`config.mk`:
```
export PLATFORM = ihp-sg13g2
export DESIGN_NAME = stream_sample_scheduler_flat
export DESIGN_NICKNAME = d
export VERILOG_FILES = /design/src/rtl/stream_sample_scheduler_if.sv /design/src/rtl/stream_sample_scheduler.sv /design/src/flat_wrapper.sv
export SDC_FILE = /design/constraint.sdc
export NUM_CORES = 1
export LEC_CHECK = 0
export BUFFER_PORTS_ARGS = -buffer_cell sg13g2_buf_2
export CORE_MARGIN = 20
export CORE_UTILIZATION = 54
export DETAILED_ROUTE_END_ITERATION = 6
export GPL_TIMING_DRIVEN = 0
export PLACE_DENSITY = 0.79
export SYNTH_ARGS = -nofsm -noshare
export SYNTH_HDL_FRONTEND = slang
export SYNTH_SLANG_ARGS = --single-unit
```
`constraint.sdc`:
```
create_clock -name clk -period 1.4 [get_ports clk]
set_input_delay 0.21 -clock clk [delete_from_list [all_inputs] [get_ports clk]]
set_output_delay 0.21 -clock clk [all_outputs]
set_load 0.05 [all_outputs]
```
`src/rtl/stream_sample_scheduler_if.sv`:
```
// Bundles the stream-sample control inputs and the status/sample outputs
// exchanged between the SPI register bank and the sample scheduler.
interface stream_sample_scheduler_if #(
  parameter int DEPTH_LOG2 = 3,
  parameter int DIV_W      = 16
);
  logic                  enable;
  logic                  flush;
  logic                  wr_valid;
  logic [7:0]            wr_data;
  logic [DIV_W-1:0]      rate_div;
  logic                  clear_flags;
  logic [7:0]            sample_out;
  logic                  sample_tick;
  logic [DEPTH_LOG2:0]   fifo_level;
  logic                  fifo_full;
  logic                  fifo_empty;
  logic                  overflow;
  logic                  underrun;

  modport master (
    output enable, flush, wr_valid, wr_data, rate_div, clear_flags,
    input  sample_out, sample_tick, fifo_level, fifo_full, fifo_empty, overflow, underrun
  );

  modport slave (
    input  enable, flush, wr_valid, wr_data, rate_div, clear_flags,
    output sample_out, sample_tick, fifo_level, fifo_full, fifo_empty, overflow, underrun
  );
endinterface

```
`src/rtl/stream_sample_scheduler.sv`:
```
// Stream sample scheduler: buffers SPI-written sample bytes in a small FIFO
// and releases one per rate-divider period towards the mixer/DAC path.
// Reports FIFO level and sticky overflow/underrun flags.
module stream_sample_scheduler #(
  parameter int         DEPTH_LOG2    = 3,
  parameter int         DIV_W         = 16,
  parameter logic [7:0] MIDSCALE      = 8'h80,
  parameter bit         UNDERRUN_HOLD = 1'b1
) (
  input  logic                   clk,
  input  logic                   rst_n,
  stream_sample_scheduler_if.slave bus
);

  localparam int                  DEPTH      = 1 << DEPTH_LOG2;
  localparam logic [DEPTH_LOG2:0] LEVEL_FULL = (DEPTH_LOG2 + 1)'(DEPTH);

  logic [DIV_W-1:0]      div_cnt;
  logic [7:0]            fifo_mem [DEPTH];
  logic [DEPTH_LOG2-1:0] rd_ptr;
  logic [DEPTH_LOG2-1:0] wr_ptr;
  logic [DEPTH_LOG2:0]   level;
  logic [DEPTH_LOG2:0]   level_next;
  logic                  full_q;
  logic                  empty_q;
  logic                  overflow_q;
  logic                  underrun_q;
  logic                  tick_q;
  logic [7:0]            sample_q;
  logic [7:0]            sample_next;
  logic                  tick;
  logic                  pop;
  logic                  push;
  logic                  drop;
  logic                  underrun_ev;

  // A tick fires once the counter reaches rate_div; >= makes a lowered rate_div fire at once.
  assign tick = bus.enable && (div_cnt >= bus.rate_div);

  // Decide pop/push/drop, the next FIFO level and the next DAC sample.
  always_comb begin
    pop         = tick && (level != '0) && !bus.flush;
    push        = bus.wr_valid && !bus.flush && ((level != LEVEL_FULL) || pop);
    drop        = bus.wr_valid && !bus.flush && (level == LEVEL_FULL) && !pop;
    underrun_ev = tick && (level == '0);

    level_next = level;
    if (bus.flush) begin
      level_next = '0;
    end else if (push && !pop) begin
      level_next = level + 1'b1;
    end else if (pop && !push) begin
      level_next = level - 1'b1;
    end

    sample_next = sample_q;
    if (!bus.enable) begin
      sample_next = MIDSCALE;
    end else if (pop) begin
      sample_next = fifo_mem[rd_ptr];
    end else if (underrun_ev && !UNDERRUN_HOLD) begin
      sample_next = MIDSCALE;
    end
  end

  // Rate divider: held at 0 while disabled, restarts from 0 after every tick.
  always_ff @(posedge clk or negedge rst_n) begin
    if (!rst_n) begin
      div_cnt <= '0;
    end else if (!bus.enable || tick) begin
      div_cnt <= '0;
    end else begin
      div_cnt <= div_cnt + 1'b1;
    end
  end

  // FIFO storage; contents need no reset because level/pointers qualify them.
  always_ff @(posedge clk) begin
    if (push) begin
      fifo_mem[wr_ptr] <= bus.wr_data;
    end
  end

  // Read/write pointers wrap modulo depth; flush returns both to 0.
  always_ff @(posedge clk or negedge rst_n) begin
    if (!rst_n) begin
      rd_ptr <= '0;
      wr_ptr <= '0;
    end else if (bus.flush) begin
      rd_ptr <= '0;
      wr_ptr <= '0;
    end else begin
      if (push) wr_ptr <= wr_ptr + 1'b1;
      if (pop)  rd_ptr <= rd_ptr + 1'b1;
    end
  end

  // Level and registered full/empty, all derived from the same next level.
  always_ff @(posedge clk or negedge rst_n) begin
    if (!rst_n) begin
      level   <= '0;
      full_q  <= 1'b0;
      empty_q <= 1'b1;
    end else begin
      level   <= level_next;
      full_q  <= (level_next == LEVEL_FULL);
      empty_q <= (level_next == '0);
    end
  end

  // Sample output and its update strobe change on the same edge.
  always_ff @(posedge clk or negedge rst_n) begin
    if (!rst_n) begin
      sample_q <= MIDSCALE;
      tick_q   <= 1'b0;
    end else begin
      sample_q <= sample_next;
      tick_q   <= tick;
    end
  end

  // Sticky flags; a set event in the same cycle as clear_flags keeps the flag.
  always_ff @(posedge clk or negedge rst_n) begin
    if (!rst_n) begin
      overflow_q <= 1'b0;
      underrun_q <= 1'b0;
    end else begin
      overflow_q <= drop        || (overflow_q && !bus.clear_flags);
      underrun_q <= underrun_ev || (underrun_q && !bus.clear_flags);
    end
  end

  assign bus.sample_out  = sample_q;
  assign bus.sample_tick = tick_q;
  assign bus.fifo_level  = level;
  assign bus.fifo_full   = full_q;
  assign bus.fifo_empty  = empty_q;
  assign bus.overflow    = overflow_q;
  assign bus.underrun    = underrun_q;

endmodule

```
`src/flat_wrapper.sv`:
```
// flat-port wrapper written by rule: the top's interface ports become plain ports
module stream_sample_scheduler_flat 
#(
  parameter int         DEPTH_LOG2    = 3,
  parameter int         DIV_W         = 16,
  parameter logic [7:0] MIDSCALE      = 8'h80,
  parameter bit         UNDERRUN_HOLD = 1'b1
)
  (clk, rst_n, bus_enable, bus_flush, bus_wr_valid, bus_wr_data, bus_rate_div, bus_clear_flags, bus_sample_out, bus_sample_tick, bus_fifo_level, bus_fifo_full, bus_fifo_empty, bus_overflow, bus_underrun);
  stream_sample_scheduler_if #(.DEPTH_LOG2(DEPTH_LOG2), .DIV_W(DIV_W)) bus_i ();
  input  logic clk;
  input  logic rst_n;
  input wire logic [$bits(bus_i.enable)-1:0] bus_enable;
  input wire logic [$bits(bus_i.flush)-1:0] bus_flush;
  input wire logic [$bits(bus_i.wr_valid)-1:0] bus_wr_valid;
  input wire logic [$bits(bus_i.wr_data)-1:0] bus_wr_data;
  input wire logic [$bits(bus_i.rate_div)-1:0] bus_rate_div;
  input wire logic [$bits(bus_i.clear_flags)-1:0] bus_clear_flags;
  output wire logic [$bits(bus_i.sample_out)-1:0] bus_sample_out;
  output wire logic [$bits(bus_i.sample_tick)-1:0] bus_sample_tick;
  output wire logic [$bits(bus_i.fifo_level)-1:0] bus_fifo_level;
  output wire logic [$bits(bus_i.fifo_full)-1:0] bus_fifo_full;
  output wire logic [$bits(bus_i.fifo_empty)-1:0] bus_fifo_empty;
  output wire logic [$bits(bus_i.overflow)-1:0] bus_overflow;
  output wire logic [$bits(bus_i.underrun)-1:0] bus_underrun;
  assign bus_i.enable = bus_enable;
  assign bus_i.flush = bus_flush;
  assign bus_i.wr_valid = bus_wr_valid;
  assign bus_i.wr_data = bus_wr_data;
  assign bus_i.rate_div = bus_rate_div;
  assign bus_i.clear_flags = bus_clear_flags;
  assign bus_sample_out = bus_i.sample_out;
  assign bus_sample_tick = bus_i.sample_tick;
  assign bus_fifo_level = bus_i.fifo_level;
  assign bus_fifo_full = bus_i.fifo_full;
  assign bus_fifo_empty = bus_i.fifo_empty;
  assign bus_overflow = bus_i.overflow;
  assign bus_underrun = bus_i.underrun;
  stream_sample_scheduler #(.DEPTH_LOG2(DEPTH_LOG2), .DIV_W(DIV_W), .MIDSCALE(MIDSCALE), .UNDERRUN_HOLD(UNDERRUN_HOLD)) u_core (.clk(clk), .rst_n(rst_n), .bus(bus_i));
endmodule
```
---- Word level (Yosys, flattened, before mapping) ----
Memories as Yosys holds them, arrays and structs flattened.
Cells that the tools add are included.
word-level totals
  flip-flop bits (word level) ............. 39
  bits in writable memories ............... 64
  input port bits ......................... 30
  output and inout port bits .............. 17
  logic and storage cells ................. 59
  memories kept ........................... 1
operators by class
  add/sub/neg operators ................... 5
  magnitude comparators ................... 1
  eq/ne operators ......................... 4
  multiplexer cells ....................... 12
  reductions and logical operators ........ 26
memory list
  memory           words  width  read ports  clocked after Yosys merged registers in  wr ports  RTL line                       source
  u_core.fifo_mem  8      8      1           0                                        1         stream_sample_scheduler.sv:19  logic [7:0] fifo_mem [DEPTH];
operators with widths
  kind                                                                     number
  16-bit by 1-bit adder with 16-bit output, second input constant          1
  16-bit greater-or-equal comparator                                       1
  16-bit two-way mux                                                       1
  8-bit two-way mux                                                        2
  1-bit logical AND                                                        12
  3-bit two-way mux                                                        4
  4-bit two-way mux                                                        3
  4-bit == test, second input constant                                     2
  4-bit logical NOT                                                        2
  3-bit by 1-bit adder with 3-bit output, second input constant            2
  1-bit logical NOT                                                        5
  4-bit by 1-bit adder with 4-bit output, second input constant            1
  1-bit logical OR                                                         4
  4-bit inequality test, second input constant                             1
  2-bit nonzero test                                                       2
  4-bit nonzero test                                                       1
  4-bit by 1-bit subtractor with 4-bit output, second input constant       1
  1-bit two-way mux                                                        2
  2-bit by 1-bit inequality test with 1-bit output, second input constant  1

---- Longest topological paths before layout ----
Gate-level depths: netlist (run 1).
  depth in word-level cells ............... 12
  gate-level depth with buffers ........... 11
  gate-level depth less buffers ........... 8

---- Worst setup path after synthesis (run 1) ----
No wires, ideal clock.
  path kind ............................... register to register
  start ................................... reg u_core.level[1], in the netlist u_core.bus.fifo_level[1]
  end ..................................... reg u_core.full_q, in the netlist u_core.bus.fifo_full
  library setup time ...................... 0.130 ns
  arrival ................................. 1.417 ns
  required time ........................... 1.270 ns
  slack ................................... -0.146 ns
  cell stages (with the launch flop) ...... 11
  buffers on the path ..................... 3
  clock period less this slack ............ 1.546 ns
  cell sequence ........................... dfrbpq_1 > buf_4 > nor4_2 > nor2_1 > and2_1 > a221oi_1 > buf_4 > buf_8 > nand2b_1 > nand4_1 > nor3_2
between the ends
  cells in the longest elaborated chain, start to end .. 11
  elaborated cells between the ends (all ways) .. 16
  classes of those cells .................. 2 x add/sub; 2 x eq/ne; 3 x mux; 9 x reduce/logical
ends and longest elaborated chain
  what                             RTL line                        source
  from (decl)                      stream_sample_scheduler.sv:22   logic [DEPTH_LOG2:0] level;
  from (signal assigned)           stream_sample_scheduler.sv:105  level <= level_next;
  4-bit nonzero test               stream_sample_scheduler.sv:42   pop = tick && (level != '0) && !bus.flush;
  1-bit logical AND (2 in series)  stream_sample_scheduler.sv:42
  1-bit logical OR                 stream_sample_scheduler.sv:43   push = bus.wr_valid && !bus.flush && ((level != LEVEL_FULL) || pop);
  1-bit logical AND                stream_sample_scheduler.sv:43
  1-bit logical NOT                stream_sample_scheduler.sv:52   end else if (pop && !push) begin
  1-bit logical AND                stream_sample_scheduler.sv:52
  4-bit two-way mux                stream_sample_scheduler.sv:52
  4-bit two-way mux (*)            stream_sample_scheduler.sv:50   end else if (push && !pop) begin
  4-bit two-way mux (*)            stream_sample_scheduler.sv:48   if (bus.flush) begin
  4-bit == test (*)                stream_sample_scheduler.sv:106  full_q <= (level_next == LEVEL_FULL);
  to (signal assigned)             stream_sample_scheduler.sv:106
  to (decl)                        stream_sample_scheduler.sv:24   logic full_q;
Every way passes the cells marked *; elsewhere a longest branch is shown, timed or not.
A chain may end at the register's enable or synchronous reset.

---- Final worst setup path (run 1) ----
  start ................................... reg u_core.div_cnt[7]
  end ..................................... mem u_core.fifo_mem[5][6]
between the ends
  cells in the longest elaborated chain, start to end .. 8
ends and longest elaborated chain
  what                                     RTL line                       source
  from (decl)                              stream_sample_scheduler.sv:18  logic [DIV_W-1:0] div_cnt;
  from (signal assigned)                   stream_sample_scheduler.sv:73  div_cnt <= div_cnt + 1'b1;
  16-bit greater-or-equal comparator       stream_sample_scheduler.sv:38  assign tick = bus.enable && (div_cnt >= bus.rate_div);
  1-bit logical AND                        stream_sample_scheduler.sv:38
  1-bit logical AND (2 in series)          stream_sample_scheduler.sv:42
  1-bit logical OR                         stream_sample_scheduler.sv:43
  1-bit logical AND                        stream_sample_scheduler.sv:43
  1-bit two-way mux                        stream_sample_scheduler.sv:79  if (push) begin
  1-bit two-way mux (not written as such)  stream_sample_scheduler.sv:80  fifo_mem[wr_ptr] <= bus.wr_data;
  to (decl)                                stream_sample_scheduler.sv:19
No other way between the ends.

==> flow_metrics.py, run 1 <==
metrics = {
    "routing": {
        "vias": 3709,
        "wl_per_cell_um": 27.07,
        "via_per_inst": 5.878,
        "metal3_length_um": 7361,
        "routed_wl_um": 17080,
        "drc": 0,
        "dr.first_iter.drc_count": 163,
        "wirelength_metal2_um": 9341,
        "ant_nets": 0,
        "wl_metal4_um": 381,
        "dr.pass1.iters": 4,
    },
    "place": {
        "pre_cts_slack_ns": -0.6124,
        "place_congestion": 0.5259,
        "dpl.hpwl_um": 11740,
        "placed_cells": 578,
        "placed_area_mm2": 0.01065,
        "io_buffers": 38,
    },
    "clock_tree": {
        "clockBufferDepth": 2,
        "htreeDepth": 4,
        "cts_buffers": 17,
        "clk_pin_slew_ns": 0.04,
        "root_buffer": "buf_4",
        "cts_hold_buf": 0,
        "clkLatencyLatePin_ns": 0.34,
        "cts_tree": "done",
        "cts.sinks": 103,
    },
    "global_route": {
        "grt_first_pass_wirelength_um": 25400,
        "grt_max_degree": 17,
        "grt_pass1_vias": 3839,
        "grt-ovfl-total": 0,
        "grt.total_usage_pct": 7.363,
        "antenna_found_initial": 0,
    },
    "run_status": {
        "status": "finished, violations left",
        "violations": "fanout limit, setup timing",
    },
    "power": {
        "leakage_nw": 414.0,
        "power_mw": 6.657,
        "vdd_ir_drop_max_mv": 4.472,
        "power_density_mw_per_mm2": 562.6,
    },
    "synthesis": {
        "yosysTopAreaCellShare_pct": 52.68,
        "syn_area_mm2": 0.009578,
        "synthCells": 458,
        "yosysWarnings": 1,
        "yosys-top-cells-area": "dfrbpq_1 (53%), mux2_1 (15%), mux4_1 (6.4%), nor2_1 (3.3%), xnor2_1 (2.6%)",
        "synthesis.area_per_instance_um2": 20.91,
        "ys_ff_latch": 103,
        "ys_seq_area_share_pct": 52.68,
        "synth_flop_cell": "dfrbpq_1",
        "yosys.area.top_type": "dfrbpq_1",
        "synth_cell_types": 35,
    },
    "worst_setup_path": {
        "r2r_cells": 12,
        "crit_fanout": 8,
        "crit_required_ns": 1.62,
        "crit_start": "u_core.div_cnt[7]",
        "crit_type": "register to register",
        "end_kind": "register",
        "critPathLaunchType": "register",
        "r2r-start": "u_core.div_cnt[7]",
        "ff2ff_setup_slack_ns": -0.32,
        "regToRegEndpoint": "u_core.fifo_mem[5][6]",
        "crit_arrival_ns": 1.94,
    },
    "sta": {
        "rsz0062_at_grt": "yes",
        "fanout_violations": 1,
        "slew_violations": 0,
        "whs_ns": 0.02206,
        "min_period_over_period_pct": 122.9,
        "setup_slack_ns": -0.3200,
        "post-route-min-period_ns": 1.720,
        "hold_violations": 0,
        "fmax_ghz": 0.5814,
        "setup_viol": 101,
        "tightest_slew_ns": 0.3537,
        "fin_skew_ns": 0.006808,
        "relSlewSlack_pct": 85.89,
    },
    "final_layout": {
        "area_delta_synth_final_pct": 23.53,
        "stdcell_area_mm2": 0.01183,
        "nets": 654,
        "final_common_cell": "dfrbpq_1",
        "mostFrequentLayoutCells": "dfrbpq_1 (93), mux2_1 (77), tiehi (64)",
        "nFillCells": 747,
        "n_antenna_cell": 0,
        "drive_above_1_share_pct": 24.25,
        "stdcell_count": 631,
    },
    "floorplan": {
        "fp.dieW_um": 173.2,
        "core_mm2": 0.01709,
        "io_pins": 47,
        "tap_cells": 0,
        "start_util_pct": 56.05,
        "die_h_um": 173.2,
        "rows": 34,
        "die_area_mm2": 0.02999,
    },
    "run": {
        "max-cap-violations": 0,
    },
    "min_path": {
        "hp-class": "input pin to register",
        "hold_depth": 2,
        "worstHoldEndpoint": "u_core.bus.overflow",
        "hp-start": "bus_clear_flags",
    },
}
[how the worst max path moves through the flow]
stage	endpoint	cells after the start	slack (ns)
floorplan	u_core.bus.fifo_full	9	-0.03
global placement	u_core.fifo_mem[7][1]	11	-0.29
detailed placement	u_core.bus.overflow	13	-0.61
CTS	u_core.fifo_mem[7][0]	11	-0.28
global route	u_core.fifo_mem[5][6]	12	-0.44
finish	u_core.fifo_mem[5][6]	12	-0.32
[power breakdown]
group	total, mW	internal, mW	switching [mW]
Combinational	0.573	0.333	0.240
Sequential	4.49	4.39	0.106
Clock	1.59	0.882	0.709
[registers in the layout, indices dropped and copies added, names as in the netlist]
signal	cells
u_core.bus.fifo_empty	1
u_core.bus.fifo_full	1
u_core.bus.fifo_level	4
u_core.bus.overflow	1
u_core.bus.sample_out	8
u_core.bus.sample_tick	1
u_core.bus.underrun	1
u_core.div_cnt	16
u_core.fifo_mem	64
u_core.rd_ptr	3
u_core.wr_ptr	3
[critical path, stage by stage (launching register included)]
cell      delay [ns]
dfrbpq_2        0.20
inv_2           0.04
a221oi_1        0.20
nand4_1         0.18
o21ai_1         0.16
a221oi_1        0.10
buf_4           0.10
buf_8           0.08
a21oi_2         0.10
buf_1           0.10
nand2_2         0.06
buf_8           0.11
mux2_1          0.14
[synthesized netlist by cell type (2+ instances only)]
master and n:
dfrbpq_1 103, inv_1 24, nand2_1 24, nand3_1 5, xor2_1 10, nor2b_1 6
buf_8 2, nor2_1 43, a21oi_1 8, a221oi_1 6, nor4_2 3, nor4_1 2
nor3_1 17, mux2_1 77, buf_2 5, a21o_1 3, mux4_1 16, and2_1 9
buf_1 17, nand3b_1 3, and4_1 2, a21oi_2 2, xnor2_1 17, nand4_1 5
nand2b_1 13, buf_4 12, o21ai_1 16
[cell families (layout without fill, tap and decap cells)]
kind of cell    count (synthesis)  count (layout)  share of synthesized area, %
compound gates                 36              36                         3.997
xor+xnor                       27              27                         4.092
other cells                     1              64                       0.07577
simple gates                  138             138                         12.77
mux                            93              93                         20.95
buf+inv                        60             170                         5.437
flops                         103             103                         52.68
[routing by layer]
layer   track usage, %  share of wire, %  vias to the layer above
Metal2           18.64                55                     1675
Metal4               0               2.2                        0
Metal5               0                 0                        -
Metal1               -                 -                     1950
Metal3           11.63                43                       84
[through the flow]
stage                     util, %  setup TNS (ns)
after floorplan                 -         -0.9227
after global placement      61.50          -24.28
after detailed placement    62.31          -30.40
after CTS                   67.34          -19.75
after global routing        69.24          -35.30
final                       69.24          -23.35
[cell type report]
class	instances	area (um2)	area share [%]
multi-input combinational	294	4206	35.55
inverter	24	134.3	1.135
tie	64	464.5	3.926
buffer	30	453.6	3.834
timing repair buffer	90	1069	9.032
sequential	103	5064	42.80
clock buffer	17	391.9	3.312
clock inverter	9	48.99	0.4140
[what timing repair did]
action	4_1_cts	5_1_grt
setup buffers	20	16
hold endpoints to repair	0	0
setup endpoints to repair	96	103
pin swaps	29	26
resized for setup	58	32
No activity file was read; power rests on OpenSTA's default activity.
==> inputs of run 2 (changes only) <==
Settings changed: HOLD_SLACK_MARGIN set to 0.1.
==> run 2 against run 1 <==
Compared with the run above: the flow still finishes with violations (fanout limit, setup timing); clock power is essentially flat; core utilization grew 0.31 points; final cell count grew 0.63%; critical path depth is the same; design area grew 0.44%; first-iteration DRC count shrank 20%; largest power group unchanged; sequential share of layout area shrank 0.19 points; highest routed layer unchanged; power is essentially flat; clock skew is essentially flat.
==> flow_metrics.py, run 2 (synthesis gave the netlist of run 1 again) <==
metrics = {
    "place": {
        "place_congestion": 0.5259,
        "placed_area_mm2": 0.01065,
        "dpl.hpwl_um": 11740,
        "io_buffers": 38,
    },
    "sta": {
        "setup_viol": 102,
        "post-route-min-period_ns": 1.726,
        "fin_skew_ns": 0.006736,
        "rsz0062_at_grt": "yes",
        "tightest_slew_ns": 0.3317,
        "fanout_violations": 1,
        "whs_ns": 0.1545,
        "setup_slack_ns": -0.3262,
        "hold_violations": 0,
        "fmax_ghz": 0.5793,
        "slew_violations": 0,
        "min_period_over_period_pct": 123.3,
        "relSlewSlack_pct": 86.77,
    },
    "final_layout": {
        "multi_input_area_mm2": 0.004202,
        "final_common_cell": "dfrbpq_1",
        "largest_register_ffs": 64,
        "area_delta_synth_final_pct": 24.08,
        "regArea_mm2": 0.005064,
        "n_antenna_cell": 0,
        "mostFrequentLayoutCells": "dfrbpq_1 (93), mux2_1 (77), tiehi (64)",
        "stdcell_area_mm2": 0.01188,
        "nFillCells": 739,
        "top_register": "u_core.fifo_mem",
        "nets": 658,
        "drive_above_1_share_pct": 24.09,
    },
    "global_route": {
        "grt_pass1_vias": 3857,
        "grt_max_degree": 17,
        "grt_first_pass_wirelength_um": 25510,
        "grt.total_usage_pct": 7.392,
        "grt-ovfl-total": 0,
        "antenna_found_initial": 0,
    },
    "power": {
        "power_mw": 6.655,
        "power_frac_seq_pct": 67.5,
        "p_sw_mw": 1.048,
        "p_clk_share_pct": 23.8,
        "vdd_ir_drop_max_mv": 4.471,
        "combPwrFrac_pct": 8.6,
        "power_density_mw_per_mm2": 560.0,
        "p_sw_share_pct": 15.75,
        "leakage_nw": 412.9,
        "intPower_mw": 5.606,
    },
    "floorplan": {
        "rows": 34,
        "start_util_pct": 56.05,
        "io_pins": 47,
        "die_area_mm2": 0.02999,
        "core_mm2": 0.01709,
        "fp.dieW_um": 173.2,
        "tap_cells": 0,
        "die_h_um": 173.2,
    },
    "min_path": {
        "hold_depth": 2,
        "hp-class": "input pin to register",
    },
    "routing": {
        "dr.pass1.iters": 4,
        "via_per_inst": 5.843,
        "wirelength_metal2_um": 9383,
        "wl_per_cell_um": 27.03,
        "ant_nets": 0,
        "dr.first_iter.drc_count": 130,
        "drc": 0,
        "vias": 3710,
        "metal3_length_um": 7377,
        "wl_metal4_um": 403,
        "routed_wl_um": 17170,
    },
    "clock_tree": {
        "cts_tree": "done",
        "root_buffer": "buf_4",
        "clk_pin_slew_ns": 0.04,
        "cts.sinks": 103,
        "htreeDepth": 4,
        "clockBufferDepth": 2,
        "cts_buffers": 17,
        "clkLatencyLatePin_ns": 0.34,
    },
    "worst_setup_path": {
        "crit_required_ns": 1.60,
        "r2r_cells": 12,
        "crit_type": "register to register",
        "end_kind": "register",
        "crit_fanout": 8,
        "critPathLaunchType": "register",
        "crit_arrival_ns": 1.92,
    },
    "run_status": {
        "violations": "fanout limit, setup timing",
        "status": "finished, violations left",
    },
    "run": {
        "max-cap-violations": 0,
    },
}
==> run 2: cell types whose count changed in the layout (fill, tap and decap cells not counted), sizes merged <==
cell | before | now
buf | 137 | 138
dlygate4sd3 | 0 | 3
==> run 2: power by group through the flow <==
stage	combinational, mW	clock [mW]	sequential, mW
after global placement	0.499	0	4.52
after detailed placement	0.525	0	4.54
after floorplan	0.399	0	4.51
after global routing	0.621	1.71	4.51
final	0.575	1.59	4.49
after CTS	0.557	1.61	4.50
==> run 2: what timing repair did <==
item	4_1_cts	5_1_grt
setup endpoints to repair	96	103
setup buffers	20	17
endpoints found under the hold margin	5	0
hold buffers	3	0
gates resized for setup	58	32
pin swaps	29	25
==> run 2: worst max-delay path, cell delays in order, from the launching register on <==
cell      delay [ns]
dfrbpq_2        0.20
nor2b_2         0.09
nor4_2          0.18
nand4_1         0.17
o21ai_1         0.17
a221oi_1        0.10
buf_4           0.11
buf_8           0.08
buf_16          0.07
buf_8           0.07
nor2_2          0.15
nor2_2          0.09
nor3_2          0.12
==> run 2: final timing paths <==
kind / startpoint / slack (ns) / end
max: u_core.div_cnt[10] / -0.33 / u_core.bus.sample_out[3]
min: bus_wr_data[0] / 0.15 / u_core.fifo_mem[3][0]
max reg2reg: u_core.div_cnt[10] / -0.33 / u_core.bus.sample_out[3]
min reg2reg: u_core.bus.sample_out[7] / 0.31 / u_core.bus.sample_out[7]
max in group asynchronous: rst_n / 0.82 / u_core.bus.sample_out[0]
min in group asynchronous: rst_n / 0.21 / u_core.bus.fifo_level[3]
==> run 2: per-layer routing <==
metal | track usage [%] | part of all wire (%) | vias to the layer above
Metal5 | 0 | 0 | -
Metal4 | 0.08985 | 2.3 | 0
Metal3 | 11.65 | 43 | 77
Metal2 | 18.66 | 55 | 1674
Metal1 | - | - | 1959
==> run 2: through the flow <==
stage	utilization [%]	TNS [ns]	instances	setup WS [ns]
detailed placement	62.31	-30.40	578	-0.6124
global placement	61.50	-24.28	559	-0.2944
finish	69.55	-24.77	635	-0.3262
floorplan	-	-0.9227	521	-0.03433
global route	69.55	-35.66	635	-0.4460
CTS	67.63	-19.75	622	-0.2774
==> run 2: layout make-up <==
type	count	area share (%)
flip-flops and latches	103	42.61
multi-input cells	294	35.36
repair buffers	94	9.466
tie cells	64	3.908
plain buffers	30	3.817
clock buffers	17	3.298
inverters	24	1.130
clock inverters	9	0.4122
==> inputs of run 3 (changes only) <==
Settings changed: REMOVE_ABC_BUFFERS set to 1.
==> run 3 against run 2 <==
Compared with the run above: the flow still finishes with violations (fanout limit, setup timing); critical endpoint is now u_core.bus.fifo_level[0]; first-iteration DRC count rose by 0.77%; highest routed layer unchanged; maximum frequency fell by 5.8%; critical path type unchanged; clock skew decreased by 0.0025 ns; combinational power is 2% higher; core utilization fell by 0.37 points; critical path depth increased by 1; largest power group unchanged.
==> flow_metrics.py, run 3 (synthesis gave the netlist of run 1 again) <==
metrics = {
    "worst_setup_path": {
        "ff2ff_setup_slack_ns": -0.43,
        "regToRegEndpoint": "u_core.bus.fifo_level[0]",
        "slowest_stage": "nor4_2",
        "max_stage_delay_ns": 0.21,
        "crit_type": "register to register",
        "critPathLaunchType": "register",
        "r2r-start": "u_core.bus.fifo_level[1]",
        "crit_arrival_ns": 2.06,
        "r2r_cells": 13,
        "crit_required_ns": 1.62,
        "path_delay_family": "buffers and inverters",
        "crit_fanout": 8,
        "end_kind": "register",
        "cp_common_cell": "buf_16",
        "path_cells": "buf_2, nor4_2, nor2_2, and2_1, a221oi_1, buf_4, buf_16, buf_16, buf_1, buf_16, mux2_1, mux2_1, nor2_2",
        "cp_num_buf_inv": 6,
    },
    "min_path": {
        "worstHoldEndpoint": "u_core.fifo_mem[3][7]",
        "hp-start": "bus_wr_data[7]",
        "hp-class": "input pin to register",
        "hold_depth": 2,
    },
    "routing": {
        "dr.first_iter.drc_count": 131,
        "via_per_inst": 5.961,
        "drc": 0,
        "ant_nets": 0,
        "wl_per_cell_um": 27.75,
        "vias": 3797,
        "dr.pass1.iters": 4,
        "routed_wl_um": 17680,
    },
    "global_route": {
        "grt_pass1_vias": 3986,
        "antenna_found_initial": 0,
        "grt_max_degree": 17,
        "grt-ovfl-total": 0,
        "grt_first_pass_wirelength_um": 26810,
        "grt.total_usage_pct": 7.746,
    },
    "clock_tree": {
        "cts_tree": "done",
        "cts_buffers": 17,
        "clk_pin_slew_ns": 0.04,
        "root_buffer": "buf_4",
        "cts.sinks": 103,
        "htreeDepth": 4,
        "clockBufferDepth": 2,
        "clkLatencyLatePin_ns": 0.34,
    },
    "final_layout": {
        "final_common_cell": "dfrbpq_1",
        "top_register": "u_core.fifo_mem",
        "area_delta_synth_final_pct": 23.41,
        "nFillCells": 715,
        "n_antenna_cell": 0,
        "stdcell_area_mm2": 0.01182,
        "mostFrequentLayoutCells": "dfrbpq_1 (95), mux2_1 (77), tiehi (64)",
        "drive_above_1_share_pct": 23.39,
        "largest_register_ffs": 64,
        "nets": 660,
    },
    "run_status": {
        "violations": "fanout limit, setup timing",
        "status": "finished, violations left",
    },
    "run": {
        "max-cap-violations": 0,
    },
    "place": {
        "dpl.hpwl_um": 11910,
        "place_congestion": 0.5389,
        "io_buffers": 46,
        "placed_area_mm2": 0.01025,
    },
    "sta": {
        "fanout_violations": 1,
        "whs_ns": 0.1162,
        "setup_viol": 98,
        "post-route-min-period_ns": 1.833,
        "hold_violations": 0,
        "fin_skew_ns": 0.004252,
        "setup_slack_ns": -0.4330,
        "fmax_ghz": 0.5456,
        "min_period_over_period_pct": 130.9,
        "slew_violations": 0,
        "finalSetupTns_ns": -27.38,
        "rsz0062_at_grt": "yes",
        "relSlewSlack_pct": 74.90,
        "tightest_slew_ns": 0.6292,
    },
    "power": {
        "power_density_mw_per_mm2": 565.0,
        "power_mw": 6.679,
        "leakage_nw": 421.5,
        "vdd_ir_drop_max_mv": 5.043,
    },
    "floorplan": {
        "rows": 34,
        "core_mm2": 0.01709,
        "start_util_pct": 56.05,
        "die_area_mm2": 0.02999,
        "tap_cells": 0,
        "io_pins": 47,
        "die_h_um": 173.2,
        "fp.dieW_um": 173.2,
    },
}
==> run 3: cell type report <==
cell class / count / area, um2 / share of cell area, %
clock buffers: 17 / 391.9 / 3.315
clock inverters: 9 / 48.99 / 0.4144
flip-flops and latches: 103 / 5060 / 42.81
multi-input cells: 294 / 4166 / 35.24
tie cells: 64 / 464.5 / 3.929
inverters: 24 / 132.5 / 1.120
repair buffers: 126 / 1557 / 13.17
==> run 3: power by group <==
part	internal [mW]	switching, mW
combinational	0.343	0.242
clock	0.883	0.718
sequential	4.39	0.107
==> run 3: worst reg2reg max path, stage by stage (launching register included) <==
cell and delay [ns]:
dfrbpq_1 0.19, buf_2 0.12, nor4_2 0.21, nor2_2 0.09
and2_1 0.09, a221oi_1 0.17, buf_4 0.16, buf_16 0.08
buf_16 0.06, buf_1 0.11, buf_16 0.10, mux2_1 0.15
mux2_1 0.13, nor2_2 0.04
==> run 3: timing repair <==
action	CTS	global route
endpoints found under the hold margin	6	5
endpoints found under the setup margin	100	102
gates resized for setup	45	47
pin swaps	21	30
setup buffers	47	10
hold buffers	4	3
==> run 3: worst max path at each step <==
stage	startpoint	endpoint	cells after the start
after detailed placement	bus_rate_div[0]	u_core.fifo_mem[2][2]	12
final	u_core.bus.fifo_level[1]	u_core.bus.fifo_level[0]	13
after floorplan	u_core.bus.fifo_level[0]	u_core.fifo_mem[7][0]	7
after global routing	u_core.div_cnt[2]	u_core.bus.fifo_level[0]	13
after CTS	u_core.div_cnt[8]	u_core.fifo_mem[3][1]	12
after global placement	bus_rate_div[0]	u_core.fifo_mem[7][2]	9
==> run 3: metal layers <==
layer	vias up	share of wire [%]	routed length [um]	GRT usage, %
Metal1	1965	-	-	-
Metal2	1758	56	9914	20.01
Metal5	-	0	0	0
Metal4	0	1.6	284	0
Metal3	74	42	7476	11.94
==> run 3: metrics by stage <==
stage / util, % / std cells / worst slack (ns)
2_1_floorplan: - / 485 / -1.009
5_1_grt: 69.18 / 637 / -0.5337
4_1_cts: 66.91 / 631 / -0.3378
3_5_place_dp: 59.99 / 557 / -1.209
6_report: 69.18 / 637 / -0.4330
3_3_place_gp: 58.89 / 531 / -1.693
